Note: the PDK is modified. The flow below ran on IHP SG13G2 with a modified .lib file, in which the cells' delays, pin capacitances and power were randomly rescaled. The results are therefore not those of the original IHP SG13G2. The other PDK files (.lef, .gds, wire RC) are unchanged.

$ cat config.mk
export PLATFORM = ihp-sg13g2
export DESIGN_NAME = trng_collector
export DESIGN_NICKNAME = d
export VERILOG_FILES = /design/src/rtl/trng_pkg.sv /design/src/rtl/trng_fifo.sv /design/src/rtl/trng_collector.sv
export SDC_FILE = /design/constraint.sdc
export NUM_CORES = 1
export LEC_CHECK = 0
export BUFFER_PORTS_ARGS = -buffer_cell sg13g2_buf_1
export CAP_MARGIN = 20
export CORE_MARGIN = 22
export CORE_UTILIZATION = 42
export CTS_BUF_LIST = sg13g2_buf_8
export DETAILED_ROUTE_END_ITERATION = 10
export LIB_FILES = /design/modified/sg13g2_stdcell_typ_1p20V_25C.lib
export PLACE_DENSITY = 0.61
export SLEW_MARGIN = 20
export SYNTH_ARGS = -nofsm -noshare
export SYNTH_HDL_FRONTEND = slang
export SYNTH_SLANG_ARGS = --single-unit
$ cat constraint.sdc
create_clock -name clk -period 3.95 [get_ports clk]
set_clock_uncertainty 0.05 [all_clocks]
set_input_delay 0.1975 -clock clk [delete_from_list [all_inputs] [get_ports clk]]
set_output_delay 0.1975 -clock clk [all_outputs]
set_load 0.01 [all_outputs]
$ cat src/rtl/trng_pkg.sv
// Shared types and default parameters for the TRNG post-processing collector.
package trng_pkg;

    typedef enum logic [1:0] {
        IDLE    = 2'd0,
        WARMUP  = 2'd1,
        COLLECT = 2'd2,
        FAIL    = 2'd3
    } state_t;

    localparam int DEF_WORD_WIDTH    = 32;
    localparam int DEF_FIFO_DEPTH    = 4;
    localparam int DEF_WARMUP_CYCLES = 16;
    localparam int DEF_REP_LIMIT     = 32;
    localparam int SYNC_STAGES       = 2;

endpackage

$ cat src/rtl/trng_fifo.sv
// First-word-fall-through FIFO: the head entry is always visible on rd_data.
module trng_fifo #(
    parameter int WIDTH = 32,
    parameter int DEPTH = 4
) (
    input  logic             clk,
    input  logic             rst_n,
    input  logic             flush,
    input  logic             push,
    input  logic             pop,
    input  logic [WIDTH-1:0] wr_data,
    output logic [WIDTH-1:0] rd_data,
    output logic             full,
    output logic             empty
);

    localparam int AW = (DEPTH > 1) ? $clog2(DEPTH) : 1;
    localparam logic [AW:0] CNT_FULL = (AW+1)'(DEPTH);

    logic [WIDTH-1:0] mem [DEPTH];
    logic [AW-1:0]    wr_ptr_reg;
    logic [AW-1:0]    rd_ptr_reg;
    logic [AW:0]      count_reg;
    logic             do_push;
    logic             do_pop;

    assign empty   = (count_reg == '0);
    assign full    = (count_reg == CNT_FULL);
    assign do_pop  = pop && !empty;
    // A pop in the same cycle frees the slot a push into a full FIFO needs.
    assign do_push = push && (!full || do_pop);
    assign rd_data = empty ? '0 : mem[rd_ptr_reg];

    always_ff @(posedge clk or negedge rst_n) begin
        if (!rst_n) begin
            wr_ptr_reg <= '0;
            rd_ptr_reg <= '0;
            count_reg  <= '0;
        end else if (flush) begin
            wr_ptr_reg <= '0;
            rd_ptr_reg <= '0;
            count_reg  <= '0;
        end else begin
            if (do_push) wr_ptr_reg <= wr_ptr_reg + 1'b1;
            if (do_pop)  rd_ptr_reg <= rd_ptr_reg + 1'b1;
            if (do_push && !do_pop)      count_reg <= count_reg + 1'b1;
            else if (do_pop && !do_push) count_reg <= count_reg - 1'b1;
        end
    end

    always_ff @(posedge clk) begin
        if (do_push && !flush) mem[wr_ptr_reg] <= wr_data;
    end

endmodule

$ cat src/rtl/trng_collector.sv
// TRNG post-processing: synchronizer, warm-up FSM, repetition health test,
// von Neumann extractor and word packer feeding an output FIFO.
module trng_collector
    import trng_pkg::*;
#(
    parameter int WORD_WIDTH    = DEF_WORD_WIDTH,
    parameter int FIFO_DEPTH    = DEF_FIFO_DEPTH,
    parameter int WARMUP_CYCLES = DEF_WARMUP_CYCLES,
    parameter int REP_LIMIT     = DEF_REP_LIMIT
) (
    input  logic                  clk,
    input  logic                  rst_n,
    input  logic                  enable,
    input  logic                  clear,
    input  logic                  trng_in,
    output logic                  trng_en,
    output logic [WORD_WIDTH-1:0] data,
    output logic                  valid,
    input  logic                  ready,
    output logic                  health_fail
);

    localparam int WARM_W = $clog2(WARMUP_CYCLES + 1);
    localparam int REP_W  = $clog2(REP_LIMIT + 1);
    localparam int CNT_W  = $clog2(WORD_WIDTH + 1);

    state_t                  state_reg, state_next;
    logic [SYNC_STAGES-1:0]  sync_reg;
    logic                    raw_s;
    logic                    prev_raw_reg;
    logic [WARM_W-1:0]       warm_cnt_reg;
    logic [REP_W-1:0]        rep_cnt_reg;
    logic [REP_W-1:0]        rep_next;
    logic                    phase_reg;
    logic                    first_bit_reg;
    logic [WORD_WIDTH-1:0]   word_reg;
    logic [CNT_W-1:0]        bit_cnt_reg;
    logic                    health_fail_reg;
    logic                    trng_en_reg;

    logic in_collect, enter_collect, leave_collect;
    logic trip, emit, word_full, push, push_ok, pop;
    logic fifo_full, fifo_empty;

    assign raw_s      = sync_reg[SYNC_STAGES-1];
    assign in_collect = (state_reg == COLLECT);
    assign rep_next   = (raw_s == prev_raw_reg) ? rep_cnt_reg + REP_W'(1) : REP_W'(1);
    // clear and a same-cycle disable both win over a health trip.
    assign trip       = in_collect && enable && !clear && (rep_next == REP_W'(REP_LIMIT));
    assign emit       = in_collect && phase_reg && (first_bit_reg != raw_s);
    assign word_full  = (bit_cnt_reg == CNT_W'(WORD_WIDTH));
    assign push       = word_full && !clear && !trip;
    assign pop        = valid && ready;
    assign push_ok    = push && (!fifo_full || pop);

    assign enter_collect = (state_reg != COLLECT) && (state_next == COLLECT);
    assign leave_collect = in_collect && (state_next != COLLECT);

    assign valid       = !fifo_empty;
    assign trng_en     = trng_en_reg;
    assign health_fail = health_fail_reg;

    always_comb begin
        state_next = state_reg;
        case (state_reg)
            IDLE:    if (enable && !health_fail_reg) state_next = WARMUP;
            WARMUP: begin
                if (!enable) state_next = IDLE;
                else if (warm_cnt_reg == WARM_W'(WARMUP_CYCLES - 1)) state_next = COLLECT;
            end
            COLLECT: begin
                if (!enable) state_next = IDLE;
                else if (trip) state_next = FAIL;
            end
            FAIL:    if (clear) state_next = IDLE;
            default: state_next = IDLE;
        endcase
    end

    always_ff @(posedge clk or negedge rst_n) begin
        if (!rst_n) begin
            state_reg       <= IDLE;
            sync_reg        <= '0;
            prev_raw_reg    <= 1'b0;
            trng_en_reg     <= 1'b0;
            warm_cnt_reg    <= '0;
            rep_cnt_reg     <= '0;
            health_fail_reg <= 1'b0;
        end else begin
            state_reg    <= state_next;
            sync_reg     <= {sync_reg[SYNC_STAGES-2:0], trng_in};
            prev_raw_reg <= raw_s;
            trng_en_reg  <= (state_next == WARMUP) || (state_next == COLLECT);

            if (state_reg == IDLE && state_next == WARMUP) warm_cnt_reg <= '0;
            else if (state_reg == WARMUP)                  warm_cnt_reg <= warm_cnt_reg + 1'b1;

            if (enter_collect)   rep_cnt_reg <= REP_W'(1);
            else if (in_collect) rep_cnt_reg <= rep_next;

            if (clear)     health_fail_reg <= 1'b0;
            else if (trip) health_fail_reg <= 1'b1;
        end
    end

    // Extractor pair phase and packer; a completed word waits here while the FIFO is full.
    always_ff @(posedge clk or negedge rst_n) begin
        if (!rst_n) begin
            phase_reg     <= 1'b0;
            first_bit_reg <= 1'b0;
            word_reg      <= '0;
            bit_cnt_reg   <= '0;
        end else begin
            if (clear || enter_collect || leave_collect) begin
                phase_reg <= 1'b0;
            end else if (in_collect) begin
                phase_reg <= ~phase_reg;
                if (!phase_reg) first_bit_reg <= raw_s;
            end

            if (clear || trip || leave_collect) begin
                word_reg    <= '0;
                bit_cnt_reg <= '0;
            end else if (push_ok) begin
                bit_cnt_reg <= '0;
            end else if (emit && !word_full) begin
                word_reg    <= {word_reg[WORD_WIDTH-2:0], first_bit_reg};
                bit_cnt_reg <= bit_cnt_reg + 1'b1;
            end
        end
    end

    trng_fifo #(
        .WIDTH (WORD_WIDTH),
        .DEPTH (FIFO_DEPTH)
    ) u_fifo (
        .clk     (clk),
        .rst_n   (rst_n),
        .flush   (clear || trip),
        .push    (push),
        .pop     (pop),
        .wr_data (word_reg),
        .rd_data (data),
        .full    (fifo_full),
        .empty   (fifo_empty)
    );

endmodule

$ cat ihp-sg13g2_excerpts/config.mk
# From ihp-sg13g2/config.mk (excerpt)
# A value set with ?= is a default, which the design's own settings replace.
export DONT_USE_CELLS += \
sg13g2_lgcp_1 \
sg13g2_sighold \
sg13g2_slgcp_1 \
sg13g2_dfrbp_2
export MIN_ROUTING_LAYER    ?= Metal2
export MAX_ROUTING_LAYER    ?= Metal5
$ cat ihp-sg13g2_excerpts/tech.lef
# From ihp-sg13g2/lef/sg13g2_tech.lef (excerpt)
LAYER Metal1
  TYPE ROUTING ;
  DIRECTION HORIZONTAL ;
  PITCH 0.42 ;
  WIDTH 0.16 ;
END Metal1
LAYER Metal2
  TYPE ROUTING ;
  DIRECTION VERTICAL ;
  PITCH 0.48 ;
  WIDTH 0.20 ;
END Metal2
LAYER Metal3
  TYPE ROUTING ;
  DIRECTION HORIZONTAL ;
  PITCH 0.42 ;
  WIDTH 0.20 ;
END Metal3
LAYER Metal4
  TYPE ROUTING ;
  DIRECTION VERTICAL ;
  PITCH 0.48 ;
  WIDTH 0.20 ;
END Metal4
LAYER Metal5
  TYPE ROUTING ;
  DIRECTION HORIZONTAL ;
  PITCH 0.42 ;
  WIDTH 0.20 ;
END Metal5
# From ihp-sg13g2/lef/sg13g2_stdcell.lef (excerpt)
SITE CoreSite
  CLASS CORE ;
  SIZE 0.48 BY 3.78 ;
END CoreSite
$ cat ihp-sg13g2_excerpts/setRC.tcl
# From ihp-sg13g2/setRC.tcl (excerpt)
# Resistance in kohm and capacitance in pF, per um of wire. Final timing uses extracted values instead.
set_layer_rc -layer Metal2 -resistance 2.53519E-03 -capacitance 1.69121E-04
set_layer_rc -layer Metal3 -resistance 1.54329E-03 -capacitance 1.82832E-04
set_layer_rc -layer Metal4 -resistance 6.31424E-04 -capacitance 1.66454E-04
set_layer_rc -layer Metal5 -resistance 6.84051E-04 -capacitance 8.57431E-05
set_wire_rc -signal -resistance 2.07259E-03 -capacitance 1.73072E-04
set_wire_rc -clock -resistance 2.48603E-03 -capacitance 1.44812E-04
$ cat ihp-sg13g2_excerpts/modified/cells.lib
/* modified .lib: these are not the original PDK's values */
/* Excerpt of the modified library that the flow read. Cells: for some kinds of gate, the type with
   the most total area after synthesis of run 1. It also covers part of the worst setup path after
   synthesis of run 1. Some of that path's arcs have their delay table, with only the index points
   near the path's slews and loads. Where several tables fit an arc's edges, the slowest sets its
   delay; tables that set no delay on this path are left out. Further tables are examples, with
   their first few index points only. Other cells, attributes and tables are omitted. */
/* /design/modified/sg13g2_stdcell_typ_1p20V_25C.lib (modified) */
library (sg13g2_stdcell_typ_1p20V_25C) {
  delay_model : table_lookup;
  capacitive_load_unit (1,pf);
  leakage_power_unit : "1pW";
  time_unit : "1ns";
  voltage_unit : "1V";
  nom_voltage : 1.2;
  power_lut_template (POWER_7x7ds1) {
    variable_1 : input_transition_time;
    variable_2 : total_output_net_capacitance;
  }
  lu_table_template (TIMING_DELAY_7x7ds1) {
    variable_1 : input_net_transition;
    variable_2 : total_output_net_capacitance;
  }
  power_lut_template (passive_POWER_7x1ds1) {
    variable_1 : input_transition_time;
  }
  cell (sg13g2_a21oi_1) {
    area : 9.072;
    cell_leakage_power : 67.5414;
    pin (Y) {
      direction : "output";
      function : "!((A1*A2)+B1)";
    }
    pin (A1) {
      direction : "input";
      capacitance : 0.00334545;
    }
    pin (A2) {
      direction : "input";
      capacitance : 0.00338493;
    }
    pin (B1) {
      direction : "input";
      capacitance : 0.0031949;
    }
  }
  cell (sg13g2_a21oi_2) {
    area : 14.5152;
    pin (Y) {
      direction : "output";
      function : "!((A1*A2)+B1)";
      timing () {
        related_pin : "A2";
        timing_sense : negative_unate;
        timing_type : combinational;
        cell_rise (TIMING_DELAY_7x7ds1) {
          index_1 ("0.0966, 0.174");
          index_2 ("0.001, 0.0468");
          values ( \
            "0.0989712, 0.275759", \
            "0.119114, 0.310831" \
          );
        }
      }
    }
    pin (A1) {
      direction : "input";
      capacitance : 0.00645247;
    }
    pin (A2) {
      direction : "input";
      capacitance : 0.00674911;
    }
    pin (B1) {
      direction : "input";
      capacitance : 0.00626052;
    }
  }
  cell (sg13g2_and2_1) {
    area : 9.072;
    cell_leakage_power : 75.6855;
    pin (X) {
      direction : "output";
      function : "(A*B)";
    }
    pin (A) {
      direction : "input";
      capacitance : 0.00246628;
    }
    pin (B) {
      direction : "input";
      capacitance : 0.00246004;
    }
  }
  cell (sg13g2_and4_1) {
    area : 14.5152;
    pin (X) {
      direction : "output";
      function : "(A*B*C*D)";
      timing () {
        related_pin : "C";
        timing_sense : positive_unate;
        timing_type : combinational;
        cell_rise (TIMING_DELAY_7x7ds1) {
          index_1 ("0.0186, 0.0966, 0.174");
          index_2 ("0.001, 0.0234");
          values ( \
            "0.137034, 0.221081", \
            "0.165625, 0.249964", \
            "0.187417, 0.272915" \
          );
        }
      }
    }
    pin (A) {
      direction : "input";
      capacitance : 0.00229868;
    }
    pin (B) {
      direction : "input";
      capacitance : 0.00242092;
    }
    pin (C) {
      direction : "input";
      capacitance : 0.00241645;
    }
    pin (D) {
      direction : "input";
      capacitance : 0.00242418;
    }
  }
  cell (sg13g2_buf_16) {
    area : 45.36;
    cell_leakage_power : 734.257;
    pin (X) {
      direction : "output";
      function : "A";
    }
    pin (A) {
      direction : "input";
      capacitance : 0.0194369;
    }
  }
  cell (sg13g2_buf_2) {
    area : 9.072;
    pin (X) {
      direction : "output";
      function : "A";
      timing () {
        related_pin : "A";
        timing_sense : positive_unate;
        timing_type : combinational;
        cell_rise (TIMING_DELAY_7x7ds1) {
          index_1 ("0.0186, 0.0966");
          index_2 ("0.001, 0.0468, 0.078");
          values ( \
            "0.044294, 0.0996996, 0.134274", \
            "0.0738716, 0.130131, 0.164668" \
          );
        }
      }
    }
    pin (A) {
      direction : "input";
      capacitance : 0.00298596;
    }
  }
  cell (sg13g2_dfrbpq_1) {
    area : 48.9888;
    cell_leakage_power : 500.306;
    pin (Q) {
      direction : "output";
      function : "IQ";
      timing () {
        related_pin : "CLK";
        timing_sense : non_unate;
        timing_type : rising_edge;
        cell_rise (TIMING_DELAY_7x7ds1) {
          index_1 ("0.0186, 0.0966");
          index_2 ("0.001, 0.0234");
          values ( \
            "0.139118, 0.197185", \
            "0.172556, 0.231135" \
          );
        }
      }
    }
    pin (CLK) {
      direction : "input";
      capacitance : 0.00412682;
      internal_power () {
        rise_power (passive_POWER_7x1ds1) {
          index_1 ("0.0186, 0.0966");
          values ( \
            "0.0214308, 0.0206814" \
          );
        }
      }
    }
    pin (D) {
      direction : "input";
      capacitance : 0.00211523;
    }
    pin (RESET_B) {
      direction : "input";
      capacitance : 0.00757912;
    }
    ff (IQ,IQN) {
      clear : "RESET_B'";
      clocked_on : "CLK";
      next_state : "D";
    }
  }
  cell (sg13g2_inv_1) {
    area : 5.4432;
    cell_leakage_power : 39.692;
    pin (Y) {
      direction : "output";
      function : "!(A)";
      timing () {
        related_pin : "A";
        timing_sense : negative_unate;
        timing_type : combinational;
        cell_rise (TIMING_DELAY_7x7ds1) {
          index_1 ("0.0186, 0.0966");
          index_2 ("0.001, 0.0234");
          values ( \
            "0.01748, 0.0721624", \
            "0.0338584, 0.108272" \
          );
        }
      }
    }
    pin (A) {
      direction : "input";
      capacitance : 0.00381371;
    }
  }
  cell (sg13g2_mux2_1) {
    area : 18.144;
    cell_leakage_power : 160.12;
    pin (X) {
      direction : "output";
      function : "(!S*A0)+(S*A1)";
      timing () {
        related_pin : "S";
        timing_sense : negative_unate;
        timing_type : combinational;
        when : "(A0 * !A1)";
        cell_fall (TIMING_DELAY_7x7ds1) {
          index_1 ("0.0186, 0.0966");
          index_2 ("0.001, 0.0234");
          values ( \
            "0.152468, 0.225152", \
            "0.189191, 0.261797" \
          );
        }
      }
      internal_power () {
        related_pin : "S";
        rise_power (POWER_7x7ds1) {
          index_1 ("0.0186, 0.0966, 0.174");
          index_2 ("0.001, 0.0234, 0.039");
          values ( \
            "0.0111644, 0.0116326, 0.0116664", \
            "0.0110521, 0.0114965, 0.0115683", \
            "0.0110137, 0.011371, 0.0114468" \
          );
        }
      }
    }
    pin (A0) {
      direction : "input";
      capacitance : 0.00328105;
    }
    pin (A1) {
      direction : "input";
      capacitance : 0.00340384;
    }
    pin (S) {
      direction : "input";
      capacitance : 0.00595937;
    }
  }
  cell (sg13g2_nand2_1) {
    area : 7.2576;
    cell_leakage_power : 43.8726;
    pin (Y) {
      direction : "output";
      function : "!(A*B)";
      timing () {
        related_pin : "A";
        timing_sense : negative_unate;
        timing_type : combinational;
        cell_rise (TIMING_DELAY_7x7ds1) {
          index_1 ("0.0186, 0.0966");
          index_2 ("0.001, 0.0234, 0.039");
          values ( \
            "0.0311237, 0.118999, 0.178232", \
            "0.0598767, 0.177433, 0.238779" \
          );
        }
      }
      internal_power () {
        related_pin : "B";
        rise_power (POWER_7x7ds1) {
          index_1 ("0.0186, 0.0966, 0.174");
          index_2 ("0.001, 0.0234, 0.039");
          values ( \
            "0.00347185, 0.00373445, 0.00369052", \
            "0.00320033, 0.00349216, 0.00350141", \
            "0.0034074, 0.0033824, 0.00344845" \
          );
        }
      }
    }
    pin (A) {
      direction : "input";
      capacitance : 0.00343426;
    }
    pin (B) {
      direction : "input";
      capacitance : 0.00354396;
    }
  }
  cell (sg13g2_nor2_1) {
    area : 7.2576;
    cell_leakage_power : 70.485;
    pin (Y) {
      direction : "output";
      function : "!(A+B)";
    }
    pin (A) {
      direction : "input";
      capacitance : 0.00319271;
    }
    pin (B) {
      direction : "input";
      capacitance : 0.00306501;
    }
  }
  cell (sg13g2_nor4_2) {
    area : 21.7728;
    pin (Y) {
      direction : "output";
      function : "!(A+B+C+D)";
      timing () {
        related_pin : "C";
        timing_sense : negative_unate;
        timing_type : combinational;
        cell_fall (TIMING_DELAY_7x7ds1) {
          index_1 ("0.3294, 0.6408");
          index_2 ("0.001, 0.0468");
          values ( \
            "0.0946906, 0.220783", \
            "0.122026, 0.301218" \
          );
        }
      }
    }
    pin (A) {
      direction : "input";
      capacitance : 0.00604682;
    }
    pin (B) {
      direction : "input";
      capacitance : 0.00600302;
    }
    pin (C) {
      direction : "input";
      capacitance : 0.00595566;
    }
    pin (D) {
      direction : "input";
      capacitance : 0.00581067;
    }
  }
  cell (sg13g2_o21ai_1) {
    area : 9.072;
    cell_leakage_power : 125.374;
    pin (Y) {
      direction : "output";
      function : "!((A1+A2)*B1)";
      timing () {
        related_pin : "A1";
        timing_sense : negative_unate;
        timing_type : combinational;
        cell_rise (TIMING_DELAY_7x7ds1) {
          index_1 ("0.0186, 0.0966");
          index_2 ("0.001, 0.0234");
          values ( \
            "0.0735256, 0.24599", \
            "0.104883, 0.281635" \
          );
        }
      }
    }
    pin (A1) {
      direction : "input";
      capacitance : 0.00458531;
    }
    pin (A2) {
      direction : "input";
      capacitance : 0.00454322;
    }
    pin (B1) {
      direction : "input";
      capacitance : 0.0043651;
    }
  }
  cell (sg13g2_or3_1) {
    area : 12.7008;
    cell_leakage_power : 63.4;
    pin (X) {
      direction : "output";
      function : "(A+B+C)";
      timing () {
        related_pin : "A";
        timing_sense : positive_unate;
        timing_type : combinational;
        cell_rise (TIMING_DELAY_7x7ds1) {
          index_1 ("0.0186, 0.0966");
          index_2 ("0.001, 0.0234, 0.039");
          values ( \
            "0.0716576, 0.146739, 0.195257", \
            "0.117041, 0.192559, 0.241033" \
          );
        }
      }
    }
    pin (A) {
      direction : "input";
      capacitance : 0.00272394;
    }
    pin (B) {
      direction : "input";
      capacitance : 0.00265401;
    }
    pin (C) {
      direction : "input";
      capacitance : 0.00252323;
    }
  }
  cell (sg13g2_tiehi) {
    area : 7.2576;
    cell_leakage_power : 65.6147;
    pin (L_HI) {
      direction : "output";
      function : "1";
    }
  }
  cell (sg13g2_xnor2_1) {
    area : 14.5152;
    cell_leakage_power : 185.029;
    pin (Y) {
      direction : "output";
      function : "!(A^B)";
    }
    pin (A) {
      direction : "input";
      capacitance : 0.00708346;
    }
    pin (B) {
      direction : "input";
      capacitance : 0.00641127;
    }
  }
  cell (sg13g2_xor2_1) {
    area : 14.5152;
    pin (X) {
      direction : "output";
      function : "(A^B)";
      timing () {
        related_pin : "A";
        timing_sense : positive_unate;
        timing_type : combinational;
        when : "!B";
        cell_rise (TIMING_DELAY_7x7ds1) {
          index_1 ("0.0186, 0.0966");
          index_2 ("0.0234, 0.039, 0.0648");
          values ( \
            "0.254994, 0.367153, 0.551856", \
            "0.299868, 0.412305, 0.597194" \
          );
        }
      }
    }
    pin (A) {
      direction : "input";
      capacitance : 0.00723904;
    }
    pin (B) {
      direction : "input";
      capacitance : 0.00647087;
    }
  }
}
Results with the modified .lib:
# [Cells and area after synthesis of run 1, for the excerpt's cell types]
[synth_cell_usage] cell="dfrbpq_1" count=193 total_area_um2=9454.8
[synth_cell_usage] cell="mux2_1" count=130 total_area_um2=2358.7
[synth_cell_usage] cell="nand2_1" count=77 total_area_um2=558.8
[synth_cell_usage] cell="buf_16" count=9 total_area_um2=408.2
[synth_cell_usage] cell="a21oi_1" count=44 total_area_um2=399.2
[synth_cell_usage] cell="and2_1" count=39 total_area_um2=353.8
[synth_cell_usage] cell="o21ai_1" count=23 total_area_um2=208.7
[synth_cell_usage] cell="nor2_1" count=13 total_area_um2=94.3
[synth_cell_usage] cell="inv_1" count=17 total_area_um2=92.5
[synth_cell_usage] cell="or3_1" count=6 total_area_um2=76.2
[synth_cell_usage] cell="buf_2" count=8 total_area_um2=72.6
[synth_cell_usage] cell="xnor2_1" count=4 total_area_um2=58.1
[synth_cell_usage] cell="xor2_1" count=4 total_area_um2=58.1
[synth_cell_usage] cell="a21oi_2" count=2 total_area_um2=29.0
[synth_cell_usage] cell="nor4_2" count=1 total_area_um2=21.8
[synth_cell_usage] cell="and4_1" count=1 total_area_um2=14.5
[synth_cell_usage] cell="tiehi" count=1 total_area_um2=7.3
[synth_cell_usage] cell="other types (18)" count=120 total_area_um2=2100.8
[synth_cell_usage] cell="total" count=692 total_area_um2=16367.5

# [Slew, load and delay along the worst setup path after synthesis of run 1]
# No wires, ideal clock.
[synth_path_start] kind="reg2reg" launch_clk_at_ns=0.0000
[synth_arcs] cell="dfrbpq_1" pins="CLK->Q" edge_in_out="rise->rise" input_transition_ns=0.0000 fanout=5 load_pF=0.0193 arc_delay_ns=0.1786
[synth_arcs] cell="xor2_1" pins="A->X" edge_in_out="rise->rise" input_transition_ns=0.0779 fanout=9 load_pF=0.0378 arc_delay_ns=0.3929
[synth_arcs] cell="nor4_2" pins="C->Y" edge_in_out="rise->fall" input_transition_ns=0.4168 fanout=3 load_pF=0.0132 arc_delay_ns=0.1398
[synth_arcs] cell="a21oi_2" pins="A2->Y" edge_in_out="fall->rise" input_transition_ns=0.1023 fanout=4 load_pF=0.0137 arc_delay_ns=0.1496
[synth_arcs] cell="and4_1" pins="C->X" edge_in_out="rise->rise" input_transition_ns=0.1106 fanout=1 load_pF=0.0030 arc_delay_ns=0.1772
[synth_arcs] cell="buf_2" pins="A->X" edge_in_out="rise->rise" input_transition_ns=0.0400 fanout=5 load_pF=0.0418 arc_delay_ns=0.1020
[synth_arcs] cell="buf_8" pins="A->X" edge_in_out="rise->rise" input_transition_ns=0.0747 fanout=10 load_pF=0.0601 arc_delay_ns=0.0841
[synth_arcs] cell="mux2_1" pins="S->X" edge_in_out="rise->fall" input_transition_ns=0.0356 fanout=1 load_pF=0.0021 arc_delay_ns=0.1641
[synth_capture] t_arrival_ns=1.3884 t_required_ns=3.7897 path_slack_ns=2.4014

Results with the modified .lib:
==> impl_metrics.py, run 1 <==
metrics = {
    "run_status": {
        "status": "finished, violations left",
        "violations": "max-fanout violations",
    },
    "clocking": {
        "cts_htree_levels": 5,
        "tritoncts": "built",
        "post-cts-setup-buffers": 0,
        "cts_max_path_buffers": 3,
        "insertion_delay_ns": 0.25,
        "cts-root-buf": "buf_8",
        "cts_inserted_buffers": 49,
        "clkTransAtPathRegs_ns": 0.03,
        "clock-sinks": 193,
    },
    "worst_setup_path": {
        "worstReg2RegEnd": "u_fifo.mem[1][1]$_DFFE_PP_",
        "arrival_ns": 2.47,
        "cp-start-kind": "flop",
        "required_ns": 4.04,
        "worstSetupPathType": "reg2reg",
        "crit_path_end_kind": "flop",
        "rrSetupSlack_ns": 1.57,
        "crit_fanout": 8,
        "rr_startpoint": "bit_cnt_reg[0]$_DFFE_PN0P_",
        "reg2reg_depth": 7,
        "worstSetupStartpoint": "bit_cnt_reg[0]$_DFFE_PN0P_",
    },
    "timing": {
        "relSlewSlack": 0.643,
        "tns_ns": 0,
        "tightest_slew_ns": 0.894,
        "holdWs_ns": 0.123,
        "finalCritPeriodShare": 0.603,
        "hold_violations": 0,
        "setup_viol_count_final": 0,
        "drv_slew": 0,
        "drv_fanout": 1,
        "fin_crit_ns": 2.38,
        "rsz0062_at_grt": "false",
        "fin_ws_ns": 1.57,
        "fmax_mhz": 420,
    },
    "cells_and_area": {
        "antenna_cells": 0,
        "fillers": 2182,
        "nets": 926,
        "post-route-util": 0.474,
        "largest_reg_flops": 128,
        "drive_gt1_frac": 0.0609,
        "layout-area-overhead-vs-synth_pct": 12.4,
    },
    "grt": {
        "grt_max_degree": 17,
        "grt_usage": 0.0582,
        "grt_pass1_wl_um": 39500,
        "grt_pass1_vias": 5999,
        "antenna_found_initial": 0,
        "grt-ovfl-total": 0,
    },
    "die": {
        "pin_count": 41,
        "fp.coreArea_um2": 38800,
        "fp.dieW_um": 241,
        "start_util": 0.422,
        "die_h_um": 241,
        "taps": 0,
        "fp-row-count": 52,
        "dieArea_um2": 58300,
    },
    "detailed_routing": {
        "wl_metal4_um": 36,
        "maxUsedRoutingLayer": "Metal4",
        "drc": 0,
        "vias": 5434,
        "drt.antenna.violating_nets": 0,
        "drt_iter0_markers": 176,
        "wirelength_um": 24800,
        "wl_metal2_um": 12700,
        "wl_metal3_um": 12000,
        "vias_per_cell": 5.91,
        "routedWlPerCell_um": 27.0,
        "first_pass_iters": 4,
    },
    "synthesis": {
        "syn_avg_cell_area_um2": 23.7,
        "yosysMostFrequentCell": "dfrbpq_1",
        "synth_area_leaders": "dfrbpq_1, mux2_1, mux4_1",
        "ys_seq_elements": 193,
        "synthTopCellsByCount": "dfrbpq_1, mux2_1, nand2_1",
        "synth_top_area_cell": "dfrbpq_1",
        "yosysTopAreaCellShare": 0.578,
        "syn_inst": 692,
        "syn_area_um2": 16400,
        "yosysSeqAreaShare": 0.578,
        "synthFlopType": "dfrbpq_1",
        "ys.warnings.count": 1,
        "synth.distinct_cells": 35,
    },
    "power_and_ir_drop": {
        "power_mw": 7.05,
        "power_density_nw_per_um2": 383,
        "irDropWorstVdd_v": 0.00564,
        "p_leak_nw": 1470,
    },
    "flow_run": {
        "maxCapViolCount": 0,
    },
    "worst_hold_path": {
        "whs_path_depth": 0,
        "min_to": "sync_reg[1]$_DFF_PN0_",
        "min_path_type": "reg2reg",
        "min_from": "sync_reg[0]$_DFF_PN0_",
    },
    "place": {
        "place_ws_ns": 1.50,
        "port_buffers": 40,
        "dp_hpwl_um": 17800,
        "gp_congestion": 0.484,
    },
}
[stage by stage]
step,cells,area (um2)
after floorplan,819,17300
after global placement,868,17200
after detailed placement,868,17200
after CTS,919,18400
after global routing,919,18400
final,919,18400
[worst max-delay path by stage]
stage                                  endpoint  slack [ns]  depth (start not counted)
floorplan           u_fifo.mem[0][10]$_DFFE_PP_        2.40                          7
global placement    u_fifo.mem[1][10]$_DFFE_PP_        1.59                          7
detailed placement   u_fifo.mem[1][1]$_DFFE_PP_        1.50                          7
CTS                  u_fifo.mem[1][1]$_DFFE_PP_        1.49                          7
global route         u_fifo.mem[1][8]$_DFFE_PP_        1.36                          7
finish               u_fifo.mem[1][1]$_DFFE_PP_        1.57                          7
[routing by layer]
| layer | GRT usage | vias up |
|---|---|---|
| Metal1 | - | 2956 |
| Metal2 | 0.134 | 2465 |
| Metal3 | 0.102 | 13 |
| Metal4 | 0 | 0 |
| Metal5 | 0 | - |
[cell families after synthesis]
kind of cell / share of synthesized area
muxes: 0.219
and+or+nand+nor: 0.0953
DFF: 0.578
AOI/OAI and AO/OA: 0.0469
buffers and inverters: 0.0540
other: 0.000443
xor gates and xnor gates: 0.00709
[final cells by class]
class,count,area [um2],share of cell area
Sequential cell,193,9450,0.514
Clock inverter,1,5.44,0.000296
Tie cell,128,929,0.0505
Timing Repair Buffer,99,733,0.0399
Clock buffer,49,1160,0.0628
Inverter,17,92.5,0.00503
Multi-Input combinational cell,432,6020,0.327
[worst max-delay path: stages, from the launching register on]
cell and delay, ns:
dfrbpq_1 0.20, nor4_1 0.28, and2_1 0.18, and2_1 0.20, nand4_1 0.80, buf_2 0.26, buf_2 0.14, mux2_1 0.17
[placed cells by master (no fill, tap or decap), types with 3 or more instances in the layout]
| cell | n |
|---|---|
| xnor2_1 | 4 |
| nor3_1 | 7 |
| nand2_1 | 77 |
| or3_1 | 6 |
| and2_1 | 39 |
| a21oi_1 | 44 |
| dfrbpq_1 | 193 |
| nor2b_1 | 4 |
| mux4_1 | 32 |
| a21o_1 | 4 |
| nand4_1 | 7 |
| mux2_1 | 130 |
| o21ai_1 | 23 |
| buf_2 | 3 |
| a22oi_1 | 6 |
| tiehi | 128 |
| nand3_1 | 10 |
| xor2_1 | 4 |
| buf_8 | 49 |
| nor4_1 | 3 |
| buf_1 | 95 |
| inv_1 | 18 |
| nor2_1 | 13 |
| nand2b_1 | 8 |
[where the power goes]
group          total [mW]  switching (mW)  internal (mW)
clock network        1.74           0.662           1.08
registers            5.21          0.0152           5.20
logic              0.0919          0.0558         0.0360
[repair_timing]
| action | in CTS | in global routing |
|---|---|---|
| gates resized for setup | 0 | 0 |
| hold endpoints to repair | 1 | 0 |
| hold buffers | 1 | 0 |
No activity file was read; power rests on OpenSTA's default activity.
==> run 2: changes to the inputs <==
- ABC_AREA: unset -> 1
- clock period: 3.95 -> 2.32 ns (I/O delays scaled with it)
Results with the modified .lib:
==> run 2 against run 1 <==
The flow still finishes with violations (max-fanout violations). Die area is 2.3% higher. Sequential power rose by 70%. Largest power group unchanged. Final area up 6.2%. Power grew 84%. Register-to-register slack worse by 1.2 ns.
==> impl_metrics.py, run 2 <==
metrics = {
    "run_status": {
        "status": "finished, violations left",
        "violations": "max-fanout violations",
    },
    "worst_setup_path": {
        "cp_slowest_cell": "nor3_2",
        "rrSetupSlack_ns": 0.39,
        "cp_common_cell": "inv_1",
        "crit_buf_inv": 6,
        "arrival_ns": 2.02,
        "path_delay_family": "simple AND/OR/NAND/NOR gates",
        "slowest_delay_ns": 0.29,
        "worstReg2RegEnd": "u_fifo.mem[2][0]$_DFFE_PP_",
        "reg2reg_depth": 13,
        "required_ns": 2.41,
        "rr_startpoint": "bit_cnt_reg[0]$_DFFE_PN0P_",
        "worstSetupPathType": "reg2reg",
        "crit_path_end_kind": "flop",
        "crit_chain": "nor2_1 -> inv_1 -> nor3_2 -> nand2_2 -> nor3_1 -> inv_1 -> nor3_2 -> buf_2 -> buf_4 -> buf_1 -> nor2_1 -> a21oi_1 -> inv_1",
        "crit_fanout": 8,
        "cp-start-kind": "flop",
    },
    "synthesis": {
        "yosysSeqAreaShare": 0.562,
        "syn_avg_cell_area_um2": 14.9,
        "synth.distinct_cells": 25,
        "synth_area_leaders": "dfrbpq_1, nor2_1, a21oi_1",
        "synth_top_area_cell": "dfrbpq_1",
        "syn_inst": 1131,
        "ys.warnings.count": 1,
        "yosysTopAreaCellShare": 0.562,
        "ys_seq_elements": 193,
        "synthTopCellsByCount": "nor2_1, a21oi_1, dfrbpq_1",
        "yosysMostFrequentCell": "nor2_1",
        "synthFlopType": "dfrbpq_1",
        "syn_area_um2": 16800,
    },
    "cells_and_area": {
        "largest_reg_flops": 128,
        "design_area_um2": 19500,
        "layout_common_cells": "nor2_1, a21oi_1, dfrbpq_1",
        "regArea_um2": 9450,
        "layout-area-overhead-vs-synth_pct": 16.0,
        "antenna_cells": 0,
        "nets": 1399,
        "drive_gt1_frac": 0.0632,
        "multi_input_area_um2": 5860,
        "layout.cells.most_common": "nor2_1",
        "fillers": 2382,
    },
    "detailed_routing": {
        "vias": 7390,
        "routedWlPerCell_um": 21.2,
        "first_pass_iters": 4,
        "wirelength_um": 29400,
        "drc": 0,
        "vias_per_cell": 5.31,
        "drt.antenna.violating_nets": 0,
        "drt_iter0_markers": 285,
    },
    "place": {
        "gp_congestion": 0.474,
        "place_area_um2": 18400,
        "dp_hpwl_um": 22300,
        "port_buffers": 40,
    },
    "die": {
        "dieArea_um2": 59600,
        "fp-row-count": 52,
        "taps": 0,
        "die_h_um": 244,
        "start_util": 0.429,
        "fp.dieW_um": 244,
        "pin_count": 41,
        "fp.coreArea_um2": 39200,
    },
    "grt": {
        "grt_pass1_vias": 7824,
        "grt_pass1_wl_um": 48200,
        "grt_usage": 0.0683,
        "antenna_found_initial": 0,
        "grt-ovfl-total": 0,
        "grt_max_degree": 17,
    },
    "power_and_ir_drop": {
        "intPower_mw": 11.0,
        "seqPwrFrac": 0.683,
        "swShare": 0.151,
        "irDropWorstVdd_v": 0.00735,
        "power_density_nw_per_um2": 665,
        "p_leak_nw": 1390,
        "p_switching_mw": 1.96,
        "clock_power_share": 0.229,
        "p_comb_frac": 0.088,
    },
    "timing": {
        "relSlewSlack": 0.855,
        "setup_viol_count_final": 0,
        "tns_ns": 0,
        "fmax_mhz": 519,
        "holdWs_ns": 0.101,
        "rsz0062_at_grt": "false",
        "tightest_slew_ns": 0.364,
        "finalCritPeriodShare": 0.830,
        "fin_crit_ns": 1.93,
        "drv_fanout": 1,
        "hold_violations": 0,
        "drv_slew": 0,
    },
    "clocking": {
        "cts_inserted_buffers": 49,
        "cts_htree_levels": 5,
        "post-cts-setup-buffers": 0,
        "clkTransAtPathRegs_ns": 0.02,
        "cts-resized-gates": 0,
        "cts-root-buf": "buf_8",
        "cts_max_path_buffers": 3,
        "holdBufCountCts": 1,
        "clock-sinks": 193,
        "tritoncts": "built",
        "insertion_delay_ns": 0.25,
    },
    "worst_hold_path": {
        "whs_path_depth": 3,
        "min_path_type": "in2reg",
        "min_from": "clear",
        "min_to": "health_fail$_DFFE_PN0P_",
    },
    "flow_run": {
        "maxCapViolCount": 0,
    },
}
run 2: final cells by class:
cell class              instances  share of cell area
flip-flops and latches        193               0.484
multi-input cells             690               0.300
clock buffers                  49              0.0592
repair buffers                147              0.0568
inverters                     184              0.0518
tie cells                     128              0.0476
clock inverters                 1            0.000279
run 2: tightest hold or removal path, cell delays in order:
cell	delay, ns
buf_1	0.05
buf_1	0.13
nor2_1	0.07
run 2: worst max path at each step:
stage | start | endpoint | slack, ns | depth (start not counted)
floorplan | warm_cnt_reg[0]$_DFFE_PN0P_ | bit_cnt_reg[4]$_DFFE_PN0P_ | 0.87 | 13
global placement | bit_cnt_reg[0]$_DFFE_PN0P_ | u_fifo.mem[3][12]$_DFFE_PP_ | 0.44 | 11
detailed placement | bit_cnt_reg[0]$_DFFE_PN0P_ | u_fifo.mem[2][0]$_DFFE_PP_ | 0.39 | 13
CTS | bit_cnt_reg[0]$_DFFE_PN0P_ | u_fifo.mem[2][0]$_DFFE_PP_ | 0.37 | 13
global route | bit_cnt_reg[0]$_DFFE_PN0P_ | u_fifo.mem[3][12]$_DFFE_PP_ | 0.19 | 11
finish | bit_cnt_reg[0]$_DFFE_PN0P_ | u_fifo.mem[2][0]$_DFFE_PP_ | 0.39 | 13
run 2: kinds of logic (layout without fill, tap and decap cells):
logic type	count (synthesis)	in the layout	synth area share
DFF	193	193	0.562
and+or+nand+nor	375	375	0.175
xor gates and xnor gates	9	9	0.00776
other	1	128	0.000431
buffers and inverters	247	381	0.0896
AOI/OAI and AO/OA	306	306	0.166
run 2: metrics by stage:
stage / total power, mW / utilization / instances / worst slack, ns
2_1_floorplan: 9.67 / - / 1258 / 0.866
3_3_place_gp: 10.1 / 0.467 / 1340 / 0.441
3_5_place_dp: 10.1 / 0.468 / 1341 / 0.388
4_1_cts: 13.0 / 0.498 / 1392 / 0.372
5_1_grt: 13.3 / 0.498 / 1392 / 0.186
6_report: 13.0 / 0.498 / 1392 / 0.394
run 2: metal layers:
metal   track usage  wire [um]
Metal5            0          0
Metal3        0.114      13300
Metal2        0.164      15900
Metal4     0.000445        264
run 2: power by group through the flow:
stage	sequential [mW]	combinational [mW]	clock [mW]
CTS	8.86	1.15	3.03
detailed placement	8.93	1.15	0
finish	8.87	1.14	2.98
floorplan	8.92	0.746	0
global route	8.87	1.29	3.16
global placement	8.93	1.14	0
